File: src/rtl/input_debouncer.sv
// Synchronises a raw asynchronous level into clk and accepts a new level only after
// DEBOUNCE_CYCLES consecutive identical samples; counts rejected candidate changes.
module input_debouncer #(
  parameter int unsigned SYNC_STAGES     = 2,
  parameter int unsigned DEBOUNCE_CYCLES = 16,
  parameter logic        RESET_LEVEL     = 1'b0
) (
  input  logic       clk,
  input  logic       reset,
  input  logic       x_in,
  output logic       x_clean,
  output logic       stable,
  output logic [7:0] glitch_cnt
);

  localparam int unsigned CNT_W = $clog2(DEBOUNCE_CYCLES);
  localparam logic [CNT_W-1:0] CNT_LAST = CNT_W'(DEBOUNCE_CYCLES - 1);
  localparam logic [7:0] GLITCH_MAX = 8'hFF;

  typedef enum logic [1:0] {
    STABLE_LOW  = 2'd0,
    CHECK_HIGH  = 2'd1,
    STABLE_HIGH = 2'd2,
    CHECK_LOW   = 2'd3
  } state_e;

  logic [SYNC_STAGES-1:0] sync_q;
  logic                   s;
  state_e                 state_q;
  logic [CNT_W-1:0]       cnt_q;
  logic                   x_clean_q;
  logic                   stable_q;
  logic [7:0]             glitch_q;

  // Plain flop chain: no logic between stages.
  always_ff @(posedge clk) begin
    if (reset) begin
      sync_q <= {SYNC_STAGES{RESET_LEVEL}};
    end else begin
      sync_q <= {sync_q[SYNC_STAGES-2:0], x_in};
    end
  end

  assign s = sync_q[SYNC_STAGES-1];

  // Debounce FSM; x_clean only moves on a CHECK -> opposite STABLE acceptance.
  always_ff @(posedge clk) begin
    if (reset) begin
      state_q   <= RESET_LEVEL ? STABLE_HIGH : STABLE_LOW;
      cnt_q     <= '0;
      x_clean_q <= RESET_LEVEL;
      stable_q  <= 1'b1;
      glitch_q  <= '0;
    end else begin
      case (state_q)
        STABLE_LOW: begin
          if (s) begin
            state_q  <= CHECK_HIGH;
            cnt_q    <= CNT_W'(1);
            stable_q <= 1'b0;
          end else begin
            cnt_q <= '0;
          end
        end
        CHECK_HIGH: begin
          if (!s) begin
            state_q  <= STABLE_LOW;
            cnt_q    <= '0;
            stable_q <= 1'b1;
            if (glitch_q != GLITCH_MAX) glitch_q <= glitch_q + 8'd1;
          end else if (cnt_q == CNT_LAST) begin
            state_q   <= STABLE_HIGH;
            cnt_q     <= '0;
            x_clean_q <= 1'b1;
            stable_q  <= 1'b1;
          end else begin
            cnt_q <= cnt_q + CNT_W'(1);
          end
        end
        STABLE_HIGH: begin
          if (!s) begin
            state_q  <= CHECK_LOW;
            cnt_q    <= CNT_W'(1);
            stable_q <= 1'b0;
          end else begin
            cnt_q <= '0;
          end
        end
        CHECK_LOW: begin
          if (s) begin
            state_q  <= STABLE_HIGH;
            cnt_q    <= '0;
            stable_q <= 1'b1;
            if (glitch_q != GLITCH_MAX) glitch_q <= glitch_q + 8'd1;
          end else if (cnt_q == CNT_LAST) begin
            state_q   <= STABLE_LOW;
            cnt_q     <= '0;
            x_clean_q <= 1'b0;
            stable_q  <= 1'b1;
          end else begin
            cnt_q <= cnt_q + CNT_W'(1);
          end
        end
        default: begin
          state_q   <= STABLE_LOW;
          cnt_q     <= '0;
          x_clean_q <= 1'b0;
          stable_q  <= 1'b1;
        end
      endcase
    end
  end

  assign x_clean    = x_clean_q;
  assign stable     = stable_q;
  assign glitch_cnt = glitch_q;

endmodule

File: config.mk
export PLATFORM = ihp-sg13g2
export DESIGN_NAME = input_debouncer
export DESIGN_NICKNAME = d
export VERILOG_FILES = /design/src/rtl/input_debouncer.sv
export SDC_FILE = /design/constraint.sdc
export NUM_CORES = 1
export LEC_CHECK = 0
export BUFFER_PORTS_ARGS = -buffer_cell sg13g2_buf_4
export CAP_MARGIN = 20
export CORE_AREA = 20 20 83 86
export CTS_BUF_LIST = sg13g2_buf_8
export CTS_CLUSTER_DIAMETER = 30
export DETAILED_ROUTE_END_ITERATION = 10
export DIE_AREA = 0 0 103 106
export PLACE_DENSITY = 0.71
export SLEW_MARGIN = 20
export SYNTH_ARGS = -nofsm -noshare
export SYNTH_HDL_FRONTEND = slang
export SYNTH_SLANG_ARGS = --single-unit
File: constraint.sdc
create_clock -name clk -period 0.9 [get_ports clk]
set_input_delay 0.09 -clock clk [delete_from_list [all_inputs] [get_ports clk]]
set_output_delay 0.09 -clock clk [all_outputs]
set_load 0.05 [all_outputs]
# Yosys cells after proc, flatten, opt, wreduce, memory -nomap -nowiden

Index checks and enable logic that the tools add are counted.

Add/subtract/negate cells: 2
Equal/unequal tests: 15
Reduce and logical (&&, ||, !) cells: 6
Multiplexer cells: 28

Operator list:

| cell                                                            | number |
|---|---|
| 8-bit 2-to-1 mux                                                | 3 |
| 2-bit != test, second input constant                            | 8 |
| 4-bit case mux with 4 select lines                              | 1 |
| 8-bit case mux with 2 select lines                              | 1 |
| 2-bit 2-to-1 mux                                                | 6 |
| 4-bit 2-to-1 mux                                                | 3 |
| 1-bit 2-to-1 mux                                                | 11 |
| 8-bit by 1-bit adder with 8-bit output, second input constant   | 1 |
| 8-bit != test, second input constant                            | 1 |
| 2-bit case mux with 4 select lines                              | 1 |
| 3-bit != test, second input constant                            | 2 |
| 5-bit AND reduction                                             | 1 |
| 4-bit by 1-bit adder with 4-bit output, second input constant   | 1 |
| 2-bit == test, second input constant                            | 2 |
| 4-bit == test, second input constant                            | 1 |
| 1-bit case mux with 4 select lines                              | 1 |
| 4-bit AND reduction                                             | 1 |
| 3-bit AND reduction                                             | 1 |
| 2-bit by 1-bit == test with 1-bit output, second input constant | 1 |
| 2-bit logical NOT                                               | 1 |
| 1-bit case mux with 2 select lines                              | 1 |
| 2-bit AND reduction                                             | 1 |
| 2-bit nonzero test                                              | 1 |

Word-level logic and storage cells: 57
Bits in registers: 18
Input port bits: 3

# Depth between registers and ports, before layout

Gate-level depths: netlist of the first run.

Word-level depth: 4
Gate-level depth with buffers: 5
Depth with buffers taken out: 4

# Least setup slack after synthesis of the first run

No wires, ideal clock.

Path type: flip-flop to flip-flop
From: register glitch_q[2] (netlist: glitch_cnt[2])
To: register glitch_q[3] (netlist: glitch_cnt[3])
Period minus slack after synthesis: 1.059 ns
Stages on the path, launching flop included: 5
Buffers on the path: 0
Arrival: 0.938 ns
Library setup time: 0.122 ns
Slack: -0.159 ns
Cell sequence: dfrbpq_1 nand4_1 nor2_2 mux2_1 nor2b_2

Cells in the longest elaborated chain, start to end: 4
Elaborated cells on any way between the ends: 6

Ends and longest elaborated chain:

| what                                                                    | line   | text |
|---|---|---|
| from (decl)                                                             | 33     | `logic [7:0] glitch_q;` |
| from (signal assigned)                                                  | 70     | `if (glitch_q != GLITCH_MAX) glitch_q <= glitch_q + 8'd1;` |
| from (signal assigned)                                                  | 94     | `if (glitch_q != GLITCH_MAX) glitch_q <= glitch_q + 8'd1;` |
| 8-bit by 1-bit adder with 8-bit output or 8-bit != test (tied branches) | 70, 94 |  |
| 8-bit 2-to-1 mux (*)                                                    | 70, 94 |  |
| 8-bit 2-to-1 mux (on tied branches)                                     | 90, 66 |  |
| 8-bit case mux with 2 select lines (*)                                  | 55     | `case (state_q)` |

Every way passes the cells marked *; elsewhere a longest branch is shown, timed or not. The select of a mux whose other input is x is not followed.
A chain may end at the register's enable or synchronous reset.

# Final worst setup path of the first run

From: register sync_q[1]
To: register glitch_q[3] (netlist: glitch_cnt[3])

Cells in the longest elaborated chain, start to end: 2
Elaborated cells on any way between the ends: 3

Ends and longest elaborated chain:

| what                                     | line | text |
|---|---|---|
| from (decl)                              | 27   | `logic [SYNC_STAGES-1:0] sync_q;` |
| from (signal assigned)                   | 38   | `sync_q <= {SYNC_STAGES{RESET_LEVEL}};` |
| from (signal assigned)                   | 40   | `sync_q <= {sync_q[SYNC_STAGES-2:0], x_in};` |
| 2-bit != test (no source line)           | n/a  |  |
| 3-bit AND reduction (no source line) (*) | n/a  |  |

Every way passes the cells marked *; elsewhere a longest branch is shown, timed or not.

==> qor.txt, run 1 <==
Data arrival, critical path: 910 ps
Distinct cells, synth: 27
Reg2Reg Launch Point: sync_q[1]$_SDFF_PP0_
Worst Hold End: sync_q[0]$_SDFF_PP0_
Worst-margin pin slew: 182 ps
Hold depth: 2
Comb power frac: 3.7%
Final worst path period share: 99.1%
Synth Warn #: 1
Status: finished, final reports clean
Final routed wire length divided by cell count: 18.7 µm
Worst-path maximum fanout: 4
Min cycle time layout: 892 ps
Clock sink count: 18
Top post-synthesis cells by count: 18 x dfrbpq_1, 9 x a21oi_1, 7 x nor2b_1
Largest area contributor in the netlist: dfrbpq_1
CTS Root Cell: buf_8
End-of-flow core utilization: 56.8%
Avg Cell Area, Syn: 18.5 µm²
Total number of vias: 693
Gpl congestion: 0.484
NetSw: 266 µW
CTS Buf Count: 5
Worst ir drop on vdd: 5940 µV
Yosys top cell area share: 56.1%
Nets: 140
Rel. slew slack: 92.7%
Setup Skew: 1.88 ps
Startpoint types: flop
Reg power frac: 61.1%
Fin. Hold Viols: 0
Setup CP Type: reg -> reg
Switching portion of total power: 14.7%
Synth Flop Type: dfrbpq_1
Unrepaired setup endpoints after global routing: yes
Initial antenna violation count: 0
Tightest Hold Check Type: in -> reg
Synth area leaders: dfrbpq_1 56%, a21oi_1 5.2%, nor2b_1 4.0%, and4_1 3.7%, nor3_1 3.5%
Htree depth: 2
Global-route wire length before repair: 4230 µm
CTS tree: done
Num rows: 16
CORE AREA: 3770 µm²
Max-cap violation count: 0
Clock tree buffer depth: 2
Max Freq: 1120 MHz
Chip Width: 103 µm
Synthesized area: 1570 µm²
N_diodes: 0
Worst setup startpoint: sync_q[1]$_SDFF_PP0_
Final ANT Viol Nets: 0
Die height: 106 µm
Worst hold margin: 101 ps
Metal4 Wirelength: 44 µm
Drt total wl: 2570 µm
Count leader, synth: dfrbpq_1
Crit path capture type: flop
Ports: 13
Die Footprint: 10900 µm²
Number of buffers added on ports: 12
Worst reg2reg path depth: 5
Layout cell share with drive strength beyond 1: 26.1%
N_taps: 0
Sequential area share after synthesis: 56.1%
Area growth from synthesis to layout: 36.5%
Reg clk slew, reported paths: 30 ps
Vias per std cell: 5.02
Setup violators final: 0
PwrDens: 843 nW/µm²
Pleak: 111 nW
#FFs+latches synth: 18
Flop2flop setup slack: 8 ps
Starting Density: 41.6%
Synth Instances: 85
Clock power share: 35.2%
CP required: 920 ps
DR iter-0 viols: 31
Drt first pass iters: 4
WL Metal2: 1470 µm
Fin. max-slew vios: 0
DRC viols: 0
Vias in the first global route: 711
Hold wc startpoint: x_in
Max-fanout violation count: 0
Metal3 wire length: 1060 µm
Total GRT Usage: 3.63%
Largest net degree at the start of global routing: 9
FF-to-FF End: glitch_cnt[3]$_SDFFE_PP0P_
Post-detail-place hpwl: 1960 µm
Congestion Overflow GR: 0
P_int: 1.54 mW
Worst-Skew Late Latency: 140 ps
state kept, by name, indices dropped and copies added (netlist names):
name / cells
sync_q: 2
state_q: 2
x_clean: 1
stable: 1
glitch_cnt: 8
cnt_q: 4
how the worst max path moves through the flow:
| stage | endpoint | slack [ps] | cells after the start |
|---|---|---|---|
| 6_report | glitch_cnt[3]$_SDFFE_PP0P_ | 8 | 5 |
| 5_1_grt | glitch_cnt[6]$_SDFFE_PP0P_ | -60 | 4 |
| 4_1_cts | glitch_cnt[3]$_SDFFE_PP0P_ | 6 | 4 |
| 3_5_place_dp | glitch_cnt[3]$_SDFFE_PP0P_ | -0.6 | 4 |
| 3_3_place_gp | glitch_cnt[6]$_SDFFE_PP0P_ | -10 | 4 |
| 2_1_floorplan | glitch_cnt[3]$_SDFFE_PP0P_ | -60 | 4 |
final cells by class:
class	count	area, µm²
clock buffer	5	118
clock inverter	3	16.3
fill	222	1630
inverter	3	16.3
multi-input combinational	61	657
sequential	18	898
tie	18	131
timing repair buffer	30	308
cells in the final DEF, fill, tap and decap left out, types with 3 or more instances in the layout:
master	n
a21oi_1	7
and4_1	4
buf_1	16
buf_4	12
buf_8	5
dfrbpq_1	9
dfrbpq_2	9
inv_1	6
nand3_1	4
nor2_1	6
nor2b_1	6
nor3_1	5
o21ai_1	3
tiehi	18
xnor2_1	3
power by group through the flow:
stage | Sequential, mW | Combinational (mW) | Clock (mW)
finish | 1.10 | 0.0670 | 0.637
floorplan | 1.12 | 0.0278 | 0
detailed placement | 1.11 | 0.0624 | 0
global placement | 1.11 | 0.0617 | 0
CTS | 1.10 | 0.0627 | 0.653
global route | 1.10 | 0.0745 | 0.681
layer usage:
layer,part of all wire [%],global-route usage (%)
Metal2,57,9.38
Metal3,41,5.69
Metal4,1.7,0
Metal5,0,0
worst max-delay path, stage by stage (launching register included):
cell      delay (ps)
dfrbpq_2         200
xor2_1           110
buf_2            110
nor2_2           100
mux2_1           180
nor2b_2           80
through the flow:
step	instance area, µm²	worst slack (ps)	cells	TNS, ps	power, mW
final	2140	7.95	138	0	1.81
after global routing	2140	-58.5	138	-305	1.86
after CTS	2090	5.64	134	0	1.82
after detailed placement	1950	-0.561	125	-0.561	1.17
after global placement	1950	-13.1	125	-15.8	1.17
after floorplan	1710	-55.0	102	-93.7	1.15
repair_timing:
action,4_1_cts,5_1_grt
endpoints found under the setup margin,2,13
hold buffers,0,0
pin swaps,3,9
setup buffers,1,4
gates resized for setup,1,6
cell families (layout without fill, tap and decap cells):
kind of cell | after synthesis | in the layout | synth area share, %
DFF | 18 | 18 | 56.1
other | 1 | 18 | 0.462
xor gates and xnor gates | 5 | 5 | 4.62
muxes | 2 | 2 | 2.31
AOI/OAI and AO/OA | 13 | 13 | 7.74
and+or+nand+nor | 41 | 41 | 25.8
buffers and inverters | 5 | 41 | 3.00
No activity file was read; power rests on OpenSTA's default activity.
==> run 2: changes to the inputs <==
Settings changed: CTS_BUF_LIST sg13g2_buf_8 to sg13g2_buf_16.
==> run 2 against run 1 <==
Effect of this change:
- die area is the same
- clock-buffer cell count stayed put
- register-to-register slack hardly changed
- critical path depth decreased by 1
- cell count is the same
- clock power grew 73%
- sequential share of layout area down 2.1 points
- utilization up 3.2 points
- setup slack lost 3.0 ps
- non-clock buffer count did not move
- largest power group unchanged
- fmax is 0.33% lower
==> qor.txt, run 2 (synthesis gave the netlist of run 1 again) <==
Final routed wire length divided by cell count: 18.9 µm (+1.3%)
Commonest non-fill, non-tap cell in the layout: tiehi
Flop2flop setup slack: 5 ps (about the same)
Pleak: 108 nW (-2.7%)
Min cycle time layout: 895 ps (+2.96 ps)
Vias in the first global route: 705 (-0.84%)
Ports: 13 (unchanged)
Clock tree buffer depth: 2 (unchanged)
Clock sink count: 18 (unchanged)
Gpl congestion: 0.484 (unchanged)
Htree depth: 2 (unchanged)
Setup CP Type: reg -> reg
Area of the multi-input gates: 664 µm² (+1.1%)
Drt total wl: 2610 µm (+1.3%)
CTS tree: done
Most frequent cells in the layout: 18 x tiehi, 16 x buf_1, 12 x buf_4
Number of buffers added on ports: 12 (unchanged)
FF+latch area: 902 µm² (+0.40%)
Crit path max-delay cell type: dfrbpq_2
CTS Buf Count: 5 (unchanged)
Num rows: 16 (unchanged)
Fin. max-slew vios: 0 (unchanged)
Worst-Skew Late Latency: 130 ps (about the same)
Fill cell count: 211 (-5.0%)
Largest net degree at the start of global routing: 9 (unchanged)
Max-cap violation count: 0 (unchanged)
N_diodes: 0 (unchanged)
Unrepaired setup endpoints after global routing: yes
Initial antenna violation count: 0 (unchanged)
CP required: 910 ps (about the same)
Post-place setup slack: -0.561 ps (unchanged)
Setup_tns: 0 ps (unchanged)
Area growth from synthesis to layout: 44.1%
Setup violators final: 0 (unchanged)
Crit path capture type: flop
Global-route wire length before repair: 4200 µm (-0.52%)
Slowest stage delay, CP: 190 ps (about the same)
Max reg flops: 8 (unchanged)
Total number of vias: 704 (+1.6%)
Critical-path cell list: nand4_1 > nor3_2 > mux2_1 > nor2b_1
Post-CTS Hold Fix Bufs: 0 (unchanged)
CTS Root Cell: buf_16
Fin. Hold Viols: 0 (unchanged)
Final Worst Setup Slack: 5.00 ps (-2.96 ps)
Post-detail-place hpwl: 1960 µm (unchanged)
PwrDens: 1000 nW/µm² (+19%)
Worst-margin pin slew: 202 ps (+20.2 ps)
Final ANT Viol Nets: 0 (unchanged)
Die height: 106 µm (unchanged)
N_taps: 0 (unchanged)
Worst hold margin: 107 ps (+6.78 ps)
Setup Skew: 0.180 ps (-1.70 ps)
Total GRT Usage: 3.66% (+0.029 points)
Worst-path maximum fanout: 2 (-2)
Vias per std cell: 5.10 (+1.6%)
Status: finished, final reports clean
Rel. slew slack: 91.9% (-0.80 points)
Max Freq: 1120 MHz (-0.33%)
End-of-flow core utilization: 60.0% (+3.2 points)
Layout cell share with drive strength beyond 1: 28.3% (+2.2 points)
Max-fanout violation count: 0 (unchanged)
Tightest Hold Check Type: in -> reg
Nets: 140 (unchanged)
Final worst path period share: 99.4% (+0.33 points)
Die Footprint: 10900 µm² (unchanged)
Startpoint types: flop
Starting Density: 41.6% (unchanged)
Worst ir drop on vdd: 5950 µV (+0.15%)
Data arrival, critical path: 910 ps (about the same)
DRC viols: 0 (unchanged)
Congestion Overflow GR: 0 (unchanged)
DR iter-0 viols: 28 (-9.7%)
Reg clk slew, reported paths: 20 ps (about the same)
CORE AREA: 3770 µm² (unchanged)
Drt first pass iters: 4 (unchanged)
Chip Width: 103 µm (unchanged)
## run 2: worst paths after layout
kind                                            startpoint                    endpoint  cells after the start
worst max-delay path            glitch_cnt[1]$_SDFFE_PP0P_  glitch_cnt[6]$_SDFFE_PP0P_                      4
worst min register to register        sync_q[0]$_SDFF_PP0_        sync_q[1]$_SDFF_PP0_                      1
worst max register to register  glitch_cnt[1]$_SDFFE_PP0P_  glitch_cnt[6]$_SDFFE_PP0P_                      4
worst min-delay path                                  x_in        sync_q[0]$_SDFF_PP0_                      2
## run 2: power by group
| group | internal (mW) | total (mW) | switching (mW) |
|---|---|---|---|
| Sequential | 1.10 | 1.11 | 0.00585 |
| Clock | 0.817 | 1.10 | 0.279 |
| Combinational | 0.0248 | 0.0663 | 0.0415 |
| Total | 1.94 | 2.27 | 0.326 |
## run 2: timing repair
| item | CTS | global route |
|---|---|---|
| setup endpoints to repair | 2 | 12 |
| hold endpoints to repair | 0 | 0 |
| setup buffers | 0 | 5 |
| pin swaps | 3 | 14 |
| gates resized for setup | 0 | 11 |
## run 2: layer usage
metal | GRT usage [%] | routed length [µm]
Metal5 | 0 | 0
Metal4 | 0 | 36
Metal3 | 5.56 | 1090
Metal2 | 9.70 | 1480
## run 2: cell type report
| cell class | count | share of cell area, % |
|---|---|---|
| clock buffer | 5 | 10.0 |
| clock inverter | 3 | 0.721 |
| multi-input combinational | 61 | 29.3 |
| inverter | 3 | 0.721 |
| sequential | 18 | 39.8 |
| tie | 18 | 5.77 |
| timing repair buffer | 30 | 13.6 |
## run 2: metrics by stage
step | power, mW | cell area [µm²] | instances
floorplan | 1.15 | 1710 | 102
finish | 2.27 | 2260 | 138
global placement | 1.17 | 1950 | 125
detailed placement | 1.17 | 1950 | 125
global route | 2.32 | 2260 | 138
CTS | 2.28 | 2190 | 133
## run 2: critical path: cells and delay by family (launching register included)
kind,cells,cell delay (ps)
DFF,1,190
and+or+nand+nor,3,400
muxes,1,190
==> run 3: changes to the inputs <==
Settings changed: CTS_BUF_LIST sg13g2_buf_16 to default.
==> run 3 against run 2 <==
Effect of this change:
- the run now ends with setup timing unresolved
- clock skew increased by 8.2 ps
- via count increased by 1.3%
- global-route usage increased by 0.058 points
- fmax decreased by 2.2%
- critical endpoint is now glitch_cnt[4]$_SDFFE_PP0P_
- design area decreased by 7.9%
- cell count increased by 1.4%
==> qor.txt, run 3 (synthesis gave the netlist of run 1 again) <==
Post-detail-place hpwl: 1960 µm (unchanged)
Critical-path cell list: xor2_1 > buf_2 > nor2_2 > buf_2 > a21oi_1 > nor3_2
WL Metal2: 1570 µm (+5.5%)
DRC viols: 0 (unchanged)
Number of buffers added on ports: 12 (unchanged)
Num rows: 16 (unchanged)
DP Cell Count: 125 (unchanged)
Htree depth: 2 (unchanged)
Unrepaired setup endpoints after global routing: yes
Setup CP Type: reg -> reg
Nets: 142 (+1.4%)
Data arrival, critical path: 980 ps (+70 ps)
Starting Density: 41.6% (unchanged)
Status: finished, violations left
Max Freq: 1090 MHz (-2.2%)
CTS Buf Count: 5 (unchanged)
Clock tree buffer depth: 2 (unchanged)
Worst-path maximum fanout: 4 (+2)
Layout cell share with drive strength beyond 1: 26.4% (-1.8 points)
Startpoint types: flop
Flop2flop setup slack: -20 ps (-20 ps)
Post-place setup slack: -0.561 ps (unchanged)
Setup_tns: -30.3 ps (-30.3 ps)
Fin. max-slew vios: 0 (unchanged)
Setup violators final: 3 (+3)
Hold depth: 2 (unchanged)
Setup Skew: 8.33 ps (+8.15 ps)
Gpl congestion: 0.484 (unchanged)
Worst path top cell family by delay: buffers and inverters
Worst ir drop on vdd: 5750 µV (-3.4%)
WP buf/inv: 2 (+2)
Non-Filler Instances: 140 (+1.4%)
Fin. Hold Viols: 0 (unchanged)
Max-cap violation count: 0 (unchanged)
Crit path capture type: flop
Final Worst Setup Slack: -15.1 ps (-20.1 ps)
Max reg flops: 8 (unchanged)
Initial antenna violation count: 0 (unchanged)
Worst Hold End: sync_q[0]$_SDFF_PP0_
Chip Width: 103 µm (unchanged)
Tightest Hold Check Type: in -> reg
Total number of vias: 713 (+1.3%)
N_diodes: 0 (unchanged)
Pleak: 113 nW (+4.9%)
Crit path max-delay cell type: dfrbpq_2
Max-fanout violation count: 0 (unchanged)
FF-to-FF End: glitch_cnt[4]$_SDFFE_PP0P_
Slowest stage delay, CP: 210 ps (+20 ps)
Vias per std cell: 5.09 (-0.17%)
Finished Cell Area: 2080 µm² (-7.9%)
Drt total wl: 2690 µm (+3.0%)
Worst reg2reg path depth: 6 (+2)
N_taps: 0 (unchanged)
CTS tree: done
Die Footprint: 10900 µm² (unchanged)
Clock sink count: 18 (unchanged)
Final ANT Viol Nets: 0 (unchanged)
DR top layer: Metal4
Violated checks: setup timing
Total GRT Usage: 3.72% (+0.058 points)
Largest net degree at the start of global routing: 9 (unchanged)
Most frequent cells in the layout: 18 x buf_1, 18 x tiehi, 12 x buf_4
Metal3 wire length: 1080 µm (-1.0%)
Worst-margin pin slew: 191 ps (-10.6 ps)
Most common cell on crit path: buf_2
Global-route wire length before repair: 4330 µm (+2.9%)
Die height: 106 µm (unchanged)
CORE AREA: 3770 µm² (unchanged)
Worst-Skew Late Latency: 190 ps (+60 ps)
Ports: 13 (unchanged)
Metal4 Wirelength: 43 µm (+19%)
Vias in the first global route: 712 (+0.99%)
DR iter-0 viols: 40 (+43%)
Drt first pass iters: 4 (unchanged)
Hold wc startpoint: x_in
PwrDens: 709 nW/µm² (-29%)
CTS Root Cell: buf_2
Final worst path period share: 102% (+2.2 points)
Min cycle time layout: 915 ps (+20.1 ps)
Reg2Reg Launch Point: sync_q[1]$_SDFF_PP0_
CP required: 960 ps (+50 ps)
Reg clk slew, reported paths: 60 ps (+40 ps)
Congestion Overflow GR: 0 (unchanged)
Post-place instance area: 1950 µm² (unchanged)
Rel. slew slack: 92.4% (+0.42 points)
Final routed wire length divided by cell count: 19.2 µm (+1.5%)
Area growth from synthesis to layout: 32.7%
[run 3: worst max-delay path by stage]
stage | cells past startpoint | start | endpoint | slack [ps]
after floorplan | 4 | glitch_cnt[1]$_SDFFE_PP0P_ | glitch_cnt[3]$_SDFFE_PP0P_ | -60
after global placement | 4 | sync_q[1]$_SDFF_PP0_ | glitch_cnt[6]$_SDFFE_PP0P_ | -10
after detailed placement | 4 | sync_q[1]$_SDFF_PP0_ | glitch_cnt[3]$_SDFFE_PP0P_ | -0.6
after CTS | 4 | glitch_cnt[2]$_SDFFE_PP0P_ | glitch_cnt[6]$_SDFFE_PP0P_ | 0.6
after global routing | 5 | sync_q[1]$_SDFF_PP0_ | glitch_cnt[6]$_SDFFE_PP0P_ | -80
final | 6 | sync_q[1]$_SDFF_PP0_ | glitch_cnt[4]$_SDFFE_PP0P_ | -20
[run 3: metal layers]
layer   up-vias  global-route usage [%]
Metal5        -                       0
Metal1      399                       -
Metal3        9                    5.60
Metal4        0                       0
Metal2      305                    9.93
[run 3: power by group]
group	internal, mW	switching, mW
Combinational	0.0261	0.0426
Sequential	1.09	0.00572
Clock	0.130	0.186
Total	1.24	0.235
[run 3: area by class of cell]
type / count / area [µm²]
clock buffer: 6 / 52.6
clock inverter: 2 / 10.9
fill: 226 / 1690
inverter: 3 / 16.3
multi-input combinational: 61 / 648
sequential: 18 / 902
tie: 18 / 131
timing repair buffer: 32 / 325
[run 3: stage by stage]
step,hold slack [ps],utilization [%],total power [mW]
after detailed placement,244,51.5,1.17
final,43.3,55.2,1.48
after CTS,34.6,53.8,1.48
after global routing,18.4,55.2,1.52
after floorplan,149,-,1.15
after global placement,244,51.5,1.17
[run 3: timing repair]
item | 4_1_cts | 5_1_grt
hold endpoints to repair | 0 | 0
pin swaps | 4 | 6
cloned | 0 | 0
hold buffers | 0 | 0
setup buffers | 2 | 5
endpoints found under the setup margin | 5 | 11
gates resized for setup | 2 | 6
[run 3: worst register-to-register path, delay by kind of cell (launching register included)]
kind,cells,stage delay (ps)
buf+inv,2,230
flops,1,210
simple gates,2,170
xor+xnor,1,110
compound gates,1,80
